==> src/rtl/adder_pkg.sv <==
// adder_pkg: state codes and default operand width shared by the adder controller and display decoder.
package adder_pkg;
    localparam int WIDTH_DEF = 4;
    typedef enum logic [1:0] {
        S_A    = 2'd0,
        S_B    = 2'd1,
        S_ADD  = 2'd2,
        S_SHOW = 2'd3
    } state_t;
endpackage

==> src/rtl/adder_seq_ctrl_if.sv <==
// adder_seq_ctrl_if: key/clear/switch inputs and result/status outputs of the adder controller.
interface adder_seq_ctrl_if #(parameter int WIDTH = adder_pkg::WIDTH_DEF);
    import adder_pkg::*;
    logic             key;
    logic             clr;
    logic [WIDTH-1:0] din;
    logic [WIDTH-1:0] a_q;
    logic [WIDTH-1:0] b_q;
    logic [WIDTH-1:0] sum;
    logic             cout;
    logic [1:0]       state;
    logic             busy;
    logic             done;
    modport master (output key, clr, din, input a_q, b_q, sum, cout, state, busy, done);
    modport slave  (input key, clr, din, output a_q, b_q, sum, cout, state, busy, done);
endinterface

==> src/rtl/full_adder_bit.sv <==
// full_adder_bit: combinational one-bit full adder.
module full_adder_bit (
    input  logic a,
    input  logic b,
    input  logic cin,
    output logic s,
    output logic co
);
    assign s  = a ^ b ^ cin;
    assign co = (a & b) | (a & cin) | (b & cin);
endmodule

==> src/rtl/adder_seq_ctrl.sv <==
// adder_seq_ctrl: captures operands A and B on key pulses, then adds them bit-serially over WIDTH cycles.
module adder_seq_ctrl #(parameter int WIDTH = adder_pkg::WIDTH_DEF) (
    input  logic             clk,
    input  logic             rst_n,
    adder_seq_ctrl_if.slave  bus
);
    import adder_pkg::*;
    localparam int CW = $clog2(WIDTH);
    state_t           st, nxt;
    logic [CW-1:0]    cnt;
    logic [WIDTH-1:0] a_q, b_q, sum;
    logic             c, cout, done, last, fa_s, fa_co;
    assign last = cnt == CW'(WIDTH - 1);
    full_adder_bit u_fa (
        .a   (a_q[cnt]),
        .b   (b_q[cnt]),
        .cin (c),
        .s   (fa_s),
        .co  (fa_co)
    );
    always_ff @(posedge clk or negedge rst_n) begin
        if (!rst_n) st <= S_A;
        else        st <= nxt;
    end
    // clr overrides every transition, including a simultaneous key
    always_comb begin
        nxt = st;
        case (st)
            S_A:    nxt = bus.key ? S_B : S_A;
            S_B:    nxt = bus.key ? S_ADD : S_B;
            S_ADD:  nxt = last ? S_SHOW : S_ADD;
            S_SHOW: nxt = bus.key ? S_A : S_SHOW;
        endcase
        if (bus.clr) nxt = S_A;
    end
    always_comb begin
        bus.state = st;
        bus.busy  = st == S_ADD;
        bus.done  = done;
        bus.a_q   = a_q;
        bus.b_q   = b_q;
        bus.sum   = sum;
        bus.cout  = cout;
    end
    always_ff @(posedge clk or negedge rst_n) begin
        if (!rst_n) begin
            a_q  <= '0;
            b_q  <= '0;
            sum  <= '0;
            cout <= 1'b0;
            c    <= 1'b0;
            cnt  <= '0;
            done <= 1'b0;
        end else begin
            done <= st == S_ADD && nxt == S_SHOW;
            if (bus.clr) begin
                a_q  <= '0;
                b_q  <= '0;
                sum  <= '0;
                cout <= 1'b0;
                c    <= 1'b0;
                cnt  <= '0;
            end else if (st == S_A && bus.key) begin
                a_q <= bus.din;
            end else if (st == S_B && bus.key) begin
                b_q  <= bus.din;
                sum  <= '0;
                cout <= 1'b0;
                c    <= 1'b0;
                cnt  <= '0;
            end else if (st == S_ADD) begin
                sum[cnt] <= fa_s;
                c        <= fa_co;
                if (last) cout <= fa_co;
                else      cnt  <= cnt + 1'b1;
            end
        end
    end
endmodule
==> src/flat_wrapper.sv <==
// flat-port wrapper written by rule: the top's interface ports become plain ports
module adder_seq_ctrl_flat import adder_pkg::*;
#(parameter int WIDTH = adder_pkg::WIDTH_DEF)
  (clk, rst_n, bus_key, bus_clr, bus_din, bus_a_q, bus_b_q, bus_sum, bus_cout, bus_state, bus_busy, bus_done);
  adder_seq_ctrl_if #(.WIDTH(WIDTH)) bus_i ();
  input  logic clk;
  input  logic rst_n;
  input wire logic [$bits(bus_i.key)-1:0] bus_key;
  input wire logic [$bits(bus_i.clr)-1:0] bus_clr;
  input wire logic [$bits(bus_i.din)-1:0] bus_din;
  output wire logic [$bits(bus_i.a_q)-1:0] bus_a_q;
  output wire logic [$bits(bus_i.b_q)-1:0] bus_b_q;
  output wire logic [$bits(bus_i.sum)-1:0] bus_sum;
  output wire logic [$bits(bus_i.cout)-1:0] bus_cout;
  output wire logic [$bits(bus_i.state)-1:0] bus_state;
  output wire logic [$bits(bus_i.busy)-1:0] bus_busy;
  output wire logic [$bits(bus_i.done)-1:0] bus_done;
  assign bus_i.key = bus_key;
  assign bus_i.clr = bus_clr;
  assign bus_i.din = bus_din;
  assign bus_a_q = bus_i.a_q;
  assign bus_b_q = bus_i.b_q;
  assign bus_sum = bus_i.sum;
  assign bus_cout = bus_i.cout;
  assign bus_state = bus_i.state;
  assign bus_busy = bus_i.busy;
  assign bus_done = bus_i.done;
  adder_seq_ctrl #(.WIDTH(WIDTH)) u_core (.clk(clk), .rst_n(rst_n), .bus(bus_i));
endmodule
==> config.mk <==
export PLATFORM = ihp-sg13g2
export DESIGN_NAME = adder_seq_ctrl_flat
export DESIGN_NICKNAME = d
export VERILOG_FILES = /design/src/rtl/adder_pkg.sv /design/src/rtl/adder_seq_ctrl_if.sv /design/src/rtl/full_adder_bit.sv /design/src/rtl/adder_seq_ctrl.sv /design/src/flat_wrapper.sv
export SDC_FILE = /design/constraint.sdc
export NUM_CORES = 1
export LEC_CHECK = 0
export ABC_AREA = 1
export BUFFER_PORTS_ARGS = -buffer_cell sg13g2_buf_2
export CAP_MARGIN = 30
export CORE_AREA = 18 18 81 84
export DETAILED_ROUTE_END_ITERATION = 16
export DIE_AREA = 0 0 99 102
export GPL_ROUTABILITY_DRIVEN = 0
export PLACE_DENSITY = 0.79
export SLEW_MARGIN = 20
export SYNTH_ARGS = -nofsm -noshare
export SYNTH_HDL_FRONTEND = slang
export SYNTH_SLANG_ARGS = --single-unit
==> constraint.sdc <==
create_clock -name clk -period 1.27 [get_ports clk]
set_clock_uncertainty 0.15 [all_clocks]
set_input_delay 0.254 -clock clk [delete_from_list [all_inputs] [get_ports clk]]
set_output_delay 0.254 -clock clk [all_outputs]
set_load 0.1 [all_outputs]
==> ihp-sg13g2_excerpts/config.mk <==
# From ihp-sg13g2/config.mk (excerpt)
# A value set with ?= is a default, which the design's own settings replace.
export DONT_USE_CELLS += \
sg13g2_lgcp_1 \
sg13g2_sighold \
sg13g2_slgcp_1 \
sg13g2_dfrbp_2
export MIN_ROUTING_LAYER    ?= Metal2
export MAX_ROUTING_LAYER    ?= Metal5
==> ihp-sg13g2_excerpts/tech.lef <==
# From ihp-sg13g2/lef/sg13g2_tech.lef (excerpt)
LAYER Metal1
  TYPE ROUTING ;
  DIRECTION HORIZONTAL ;
  PITCH 0.42 ;
  WIDTH 0.16 ;
END Metal1
LAYER Metal2
  TYPE ROUTING ;
  DIRECTION VERTICAL ;
  PITCH 0.48 ;
  WIDTH 0.20 ;
END Metal2
LAYER Metal3
  TYPE ROUTING ;
  DIRECTION HORIZONTAL ;
  PITCH 0.42 ;
  WIDTH 0.20 ;
END Metal3
LAYER Metal4
  TYPE ROUTING ;
  DIRECTION VERTICAL ;
  PITCH 0.48 ;
  WIDTH 0.20 ;
END Metal4
LAYER Metal5
  TYPE ROUTING ;
  DIRECTION HORIZONTAL ;
  PITCH 0.42 ;
  WIDTH 0.20 ;
END Metal5
# From ihp-sg13g2/lef/sg13g2_stdcell.lef (excerpt)
SITE CoreSite
  CLASS CORE ;
  SIZE 0.48 BY 3.78 ;
END CoreSite
==> ihp-sg13g2_excerpts/setRC.tcl <==
# From ihp-sg13g2/setRC.tcl (excerpt)
# Resistance in kohm and capacitance in pF, per um of wire. Final timing uses extracted values instead.
set_layer_rc -layer Metal2 -resistance 2.53519E-03 -capacitance 1.69121E-04
set_layer_rc -layer Metal3 -resistance 1.54329E-03 -capacitance 1.82832E-04
set_layer_rc -layer Metal4 -resistance 6.31424E-04 -capacitance 1.66454E-04
set_layer_rc -layer Metal5 -resistance 6.84051E-04 -capacitance 8.57431E-05
set_wire_rc -signal -resistance 2.07259E-03 -capacitance 1.73072E-04
set_wire_rc -clock -resistance 2.48603E-03 -capacitance 1.44812E-04
==> ihp-sg13g2_excerpts/cells.lib <==
/* Excerpt of the cell library that the flow read, with its values unchanged. Cells: for some kinds
   of gate, the type with the most total area after synthesis. It also covers part of the worst
   setup path after synthesis. Some of that path's arcs have their delay table, with only the index
   points near the path's slews and loads. The other tables are samples, cut to their first index
   points. Everything else is left out. */
/* ihp-sg13g2/lib/sg13g2_stdcell_typ_1p20V_25C.lib */
library (sg13g2_stdcell_typ_1p20V_25C) {
  delay_model : table_lookup;
  capacitive_load_unit (1,pf);
  leakage_power_unit : "1pW";
  time_unit : "1ns";
  voltage_unit : "1V";
  nom_temperature : 25;
  nom_voltage : 1.2;
  operating_conditions (sg13g2_stdcell_typ_1p20V_25C) {
    process : 1;
    temperature : 25;
    voltage : 1.2;
  }
  lu_table_template (TIMING_DELAY_7x7ds1) {
    variable_1 : input_net_transition;
    variable_2 : total_output_net_capacitance;
  }
  power_lut_template (passive_POWER_7x1ds1) {
    variable_1 : input_transition_time;
  }
  cell (sg13g2_a21oi_1) {
    area : 9.072;
    pin (Y) {
      direction : "output";
      function : "!((A1*A2)+B1)";
      max_capacitance : 0.3;
      timing () {
        related_pin : "A1";
        timing_sense : negative_unate;
        timing_type : combinational;
        cell_rise (TIMING_DELAY_7x7ds1) {
          index_1 ("0.0186, 0.0966");
          index_2 ("0.001, 0.0234");
          values ( \
            "0.0469102, 0.178703", \
            "0.0726478, 0.211162" \
          );
        }
      }
    }
    pin (A1) {
      direction : "input";
      capacitance : 0.00301392;
    }
    pin (A2) {
      direction : "input";
      capacitance : 0.00304949;
    }
    pin (B1) {
      direction : "input";
      capacitance : 0.00287829;
    }
  }
  cell (sg13g2_dfrbpq_1) {
    area : 48.9888;
    cell_leakage_power : 510.516;
    pin (Q) {
      direction : "output";
      function : "IQ";
      max_capacitance : 0.3;
      timing () {
        related_pin : "CLK";
        timing_sense : non_unate;
        timing_type : rising_edge;
        cell_rise (TIMING_DELAY_7x7ds1) {
          index_1 ("0.0186, 0.0966, 0.174");
          index_2 ("0.0648, 0.108, 0.18");
          values ( \
            "0.336742, 0.456284, 0.655461", \
            "0.374646, 0.494267, 0.693571", \
            "0.400172, 0.519756, 0.718981" \
          );
        }
      }
    }
    pin (CLK) {
      direction : "input";
      capacitance : 0.00276968;
      internal_power () {
        rise_power (passive_POWER_7x1ds1) {
          index_1 ("0.0186, 0.0966, 0.174");
          values ( \
            "0.0110468, 0.0106605, 0.0106869" \
          );
        }
      }
    }
    pin (D) {
      direction : "input";
      capacitance : 0.00141962;
    }
    pin (RESET_B) {
      direction : "input";
      capacitance : 0.00508666;
    }
    ff (IQ,IQN) {
      clear : "RESET_B'";
      clocked_on : "CLK";
      next_state : "D";
    }
  }
  cell (sg13g2_inv_1) {
    area : 5.4432;
    cell_leakage_power : 63.0032;
    pin (Y) {
      direction : "output";
      function : "!(A)";
      max_capacitance : 0.3;
      timing () {
        related_pin : "A";
        timing_sense : negative_unate;
        timing_type : combinational;
        cell_fall (TIMING_DELAY_7x7ds1) {
          index_1 ("0.0186, 0.0966, 0.174");
          index_2 ("0.001, 0.0234");
          values ( \
            "0.0198838, 0.0721482", \
            "0.0396842, 0.11785", \
            "0.0504068, 0.151895" \
          );
        }
      }
    }
    pin (A) {
      direction : "input";
      capacitance : 0.00286745;
    }
  }
  cell (sg13g2_inv_2) {
    area : 7.2576;
    pin (Y) {
      direction : "output";
      function : "!(A)";
      max_capacitance : 0.6;
      timing () {
        related_pin : "A";
        timing_sense : negative_unate;
        timing_type : combinational;
        cell_fall (TIMING_DELAY_7x7ds1) {
          index_1 ("0.174, 0.3294, 0.6408");
          index_2 ("0.001, 0.0468");
          values ( \
            "0.0429622, 0.15119", \
            "0.0539328, 0.201876", \
            "0.0687964, 0.27678" \
          );
        }
      }
    }
    pin (A) {
      direction : "input";
      capacitance : 0.00567488;
    }
  }
  cell (sg13g2_nand3_1) {
    area : 9.072;
    cell_leakage_power : 87.1848;
    pin (Y) {
      direction : "output";
      function : "!(A*B*C)";
      max_capacitance : 0.3;
    }
    pin (A) {
      direction : "input";
      capacitance : 0.00287977;
    }
    pin (B) {
      direction : "input";
      capacitance : 0.00300949;
    }
    pin (C) {
      direction : "input";
      capacitance : 0.00297917;
    }
  }
  cell (sg13g2_nor2_1) {
    area : 7.2576;
    cell_leakage_power : 82.9235;
    pin (Y) {
      direction : "output";
      function : "!(A+B)";
      max_capacitance : 0.3;
    }
    pin (A) {
      direction : "input";
      capacitance : 0.00304068;
    }
    pin (B) {
      direction : "input";
      capacitance : 0.00291906;
    }
  }
  cell (sg13g2_nor2_2) {
    area : 10.8864;
    pin (Y) {
      direction : "output";
      function : "!(A+B)";
      max_capacitance : 0.3;
      timing () {
        related_pin : "B";
        timing_sense : negative_unate;
        timing_type : combinational;
        cell_rise (TIMING_DELAY_7x7ds1) {
          index_1 ("0.0186, 0.0966");
          index_2 ("0.108, 0.18, 0.3");
          values ( \
            "0.344584, 0.552478, 0.899323", \
            "0.380412, 0.588677, 0.935714" \
          );
        }
      }
    }
    pin (A) {
      direction : "input";
      capacitance : 0.00580332;
    }
    pin (B) {
      direction : "input";
      capacitance : 0.00560432;
    }
  }
  cell (sg13g2_nor2b_1) {
    area : 9.072;
    pin (Y) {
      direction : "output";
      function : "!(A+!B_N)";
      max_capacitance : 0.3;
      timing () {
        related_pin : "B_N";
        timing_sense : positive_unate;
        timing_type : combinational;
        cell_rise (TIMING_DELAY_7x7ds1) {
          index_1 ("0.0186, 0.0966");
          index_2 ("0.001, 0.0234");
          values ( \
            "0.0718906, 0.203199", \
            "0.105429, 0.236985" \
          );
        }
      }
    }
    pin (A) {
      direction : "input";
      capacitance : 0.00292348;
    }
    pin (B_N) {
      direction : "input";
      capacitance : 0.00226593;
    }
  }
}
# Use of the excerpt's cells after synthesis
# synth_cells_by_type
lib_cell	count	total_area_um2
dfrbpq_1	19	930.8
nand3_1	16	145.2
nor2_1	15	108.9
nor2_2	10	108.9
inv_1	17	92.5
nor2b_1	8	72.6
a21oi_1	4	36.3
inv_2	5	36.3
types not in the excerpt (13)	37	370.1
total	131	1901.5

# Slew, load and delay along the worst setup path after synthesis
# No wires, ideal clock.
# synth_path_start
path_type	register -> register
launch_clk_at_ns	0.0000
# synth_path_arcs
lib_cell	pins	edge_in_out	in_slew_ns	fanout	output_load_pF	cell_delay_ns
dfrbpq_1	CLK to Q	rise to rise	0.0000	3	0.1115	0.4570
inv_2	A to Y	rise to fall	0.4564	3	0.0109	0.0972
nor2_2	B to Y	fall to rise	0.0807	5	0.1148	0.3929
inv_2	A to Y	rise to fall	0.5002	6	0.0173	0.1264
nor2_1	B to Y	fall to rise	0.1019	3	0.0083	0.1070
inv_1	A to Y	rise to fall	0.0990	2	0.0060	0.0574
a21oi_1	A1 to Y	fall to rise	0.0396	1	0.0023	0.0616
nor2b_1	B_N to Y	rise to rise	0.0630	1	0.0014	0.0934
# synth_path_end
t_arrival_ns	1.3928
required_ns	1.0004
setup_slack_ns	-0.3923

==> impl_metrics.toml <==
[timing]
slew_violations = 0
hold_slack_ps = 52.04
worst_pin_slew_ps = 243.1
slew_headroom_pct = 90.30
max_freq_ghz = 0.8241
totalNegativeSetupSlack_ps = 0
drv_fanout = 0
final-setup-viol-count = 0
timing.final.crit_share_pct = 95.54
rsz0062_at_grt = "no"
finalHoldViolations = 0
min_period_ps = 1213

[route]
avgRoutedWirePerCell_um = 20.00
routedLengthmetal2_mm = 1.957
routed-wl-metal4_um = 40
route.detailed.drc = 0
first_pass_iters = 4
wl_metal3_mm = 1.382
drtAntennaViolNets = 0
avgViaCountPerCell = 5.556
first_iter_violations = 53
vias = 939
drt-total-wl_mm = 3.380

[final_layout]
nFillCells = 229
nNetsFinal = 176
layout_common_cells = "buf_2, inv_1, nand3_1"
layout.cells.non_filler = 169
mostFrequentLayoutCell = "buf_2"
final_util_pct = 55.93
drive_gt1_share_pct = 37.28
area_growth_pct = 17.94
antenna_cells = 0
stdcell_area_mm2 = 0.002243

[critical_path]
path_class = "flip-flop to primary output"
worstSetupStartpointType = "flip-flop"
path_max_fanout = 5
crit_required_ps = 870
worstPathArrival_ps = 810
cp-end-kind = "primary output"

[synth]
syn-cell-area_mm2 = 0.001901
synth_nets = 139
synthFlopType = "dfrbpq_1"
ys_seq_area_share_pct = 48.95
synth_warnings = 1
synth_seq_cells = 19
ys_types = 21
syn_inst = 131
syn_area_per_cell_um2 = 14.52

[placed_design]
hpwl_mm = 2.770
io_buffers = 24
placed_area_mm2 = 0.002168
dpl.cell_count = 161

[global_routing]
grt_pass1_vias = 1017
grt_max_degree = 9
grt_pass1_wl_mm = 5.810
antenna_found_initial = 0
grt_use_total_pct = 5.298
overflow = 0

[cts]
clk_latency_ps = 200
clk_pin_slew_ps = 60
clk_path_buf_depth = 2
cts_root_buf = "buf_2"
htreeDepth = 2
cts.sinks = 19
cts_tree = "built"
numCtsBuffers = 5

[floorplan]
initial_utilization_pct = 47.42
die_h_um = 102
n_tap_cell = 0
num_rows = 17
die_w_um = 99
io_pins = 25
core-area_mm2 = 0.004010
die_area_mm2 = 0.01010

[outcome]
status = "finished, final reports clean"

[power]
pwr-share-comb_pct = 18.0
internal_power_uw = 1003
power_switching_uw = 340.2
pwr-share-clk_pct = 17.6
power.density_mw_per_mm2 = 598.8
swShare_pct = 25.34
seqPwrFrac_pct = 64.4
leakagePower_uw = 0.1204
ir_worst_vdd_v = 0.004770

[job]
timing.max_cap.violations = 0

[worst_hold_path]
hp-class = "input pin to flip-flop"
[cell families (layout without fill, tap and decap cells)]
group | Yosys count | count (layout) | share of synthesized area [%]
and+or+nand+nor | 72 | 72 | 34.06
AOI/OAI and AO/OA | 15 | 15 | 7.920
buffers and inverters | 25 | 63 | 9.065
DFF | 19 | 19 | 48.95
[state kept, by name, summed over array words and instances (netlist names)]
| name | flops |
|---|---|
| u_core.bus.a_q | 4 |
| u_core.bus.b_q | 4 |
| u_core.bus.cout | 1 |
| u_core.bus.done | 1 |
| u_core.bus.state | 2 |
| u_core.bus.sum | 4 |
| u_core.c | 1 |
| u_core.cnt | 2 |
[repair_timing]
action	4_1_cts	5_1_grt
setup buffers	0	0
endpoints found under the setup margin	0	7
gates resized for setup	0	3
hold buffers	0	0
[final cells by class]
| cell class | instances | area (um^2) | area share, % |
|---|---|---|---|
| Sequential cell | 19 | 938.0 | 41.83 |
| Inverter | 23 | 145.2 | 6.472 |
| Clock buffer | 7 | 59.88 | 2.670 |
| Clock inverter | 1 | 5.443 | 0.2427 |
| Multi-Input combinational cell | 87 | 812.9 | 36.25 |
| Timing Repair Buffer | 32 | 281.2 | 12.54 |
[cells in the mapped netlist (3+ instances only)]
cell,count,area share [%]
a21oi_1,4,1.9
dfrbpq_1,19,49
inv_1,17,4.9
inv_2,5,1.9
nand2_1,10,3.8
nand2_2,7,4.0
nand3_1,16,7.6
nor2_1,15,5.7
nor2_2,10,5.7
nor2b_1,8,3.8
nor3_1,3,1.4
o21ai_1,8,3.8
[worst paths after layout]
kind	startpoint	depth (start not counted)	slack, ps	endpoint
setup / recovery	u_core.bus.state[1]	3	60	bus_busy
hold / removal	bus_clr	2	50	u_core.bus.state[0]
setup reg to reg	u_core.cnt[0]	11	130	u_core.bus.sum[1]
hold reg to reg	u_core.bus.cout	2	160	u_core.bus.cout
max in group asynchronous	rst_n	2	550	u_core.c
min in group asynchronous	rst_n	1	110	u_core.bus.state[0]
[through the flow]
stage	worst slack [ps]	total power [uW]
6_report	56.60	1343
4_1_cts	15.41	1345
5_1_grt	3.557	1388
2_1_floorplan	-182.6	1060
3_5_place_dp	96.35	1120
3_3_place_gp	126.0	1115
[worst max-delay path, cell delays in order, from the launching register on]
cell and delay [ps]:
dfrbpq_2 220, inv_2 50, nor2_2 140, buf_4 220
[routing by layer]
layer   share of wire, %  track usage (%)  vias to the layer above
Metal1                 -                -                      505
Metal2                58            13.49                      421
Metal3                41            8.213                       13
Metal4               1.2                0                        0
Metal5                 0                0                        -
[power by group through the flow]
stage	Sequential, uW	Clock [uW]	Combinational, uW
after global placement	876	0	238
after global routing	866	261	260
after floorplan	966	0	93.6
after detailed placement	878	0	242
after CTS	864	239	242
final	865	236	242
(Power assumes the default switching activity.)
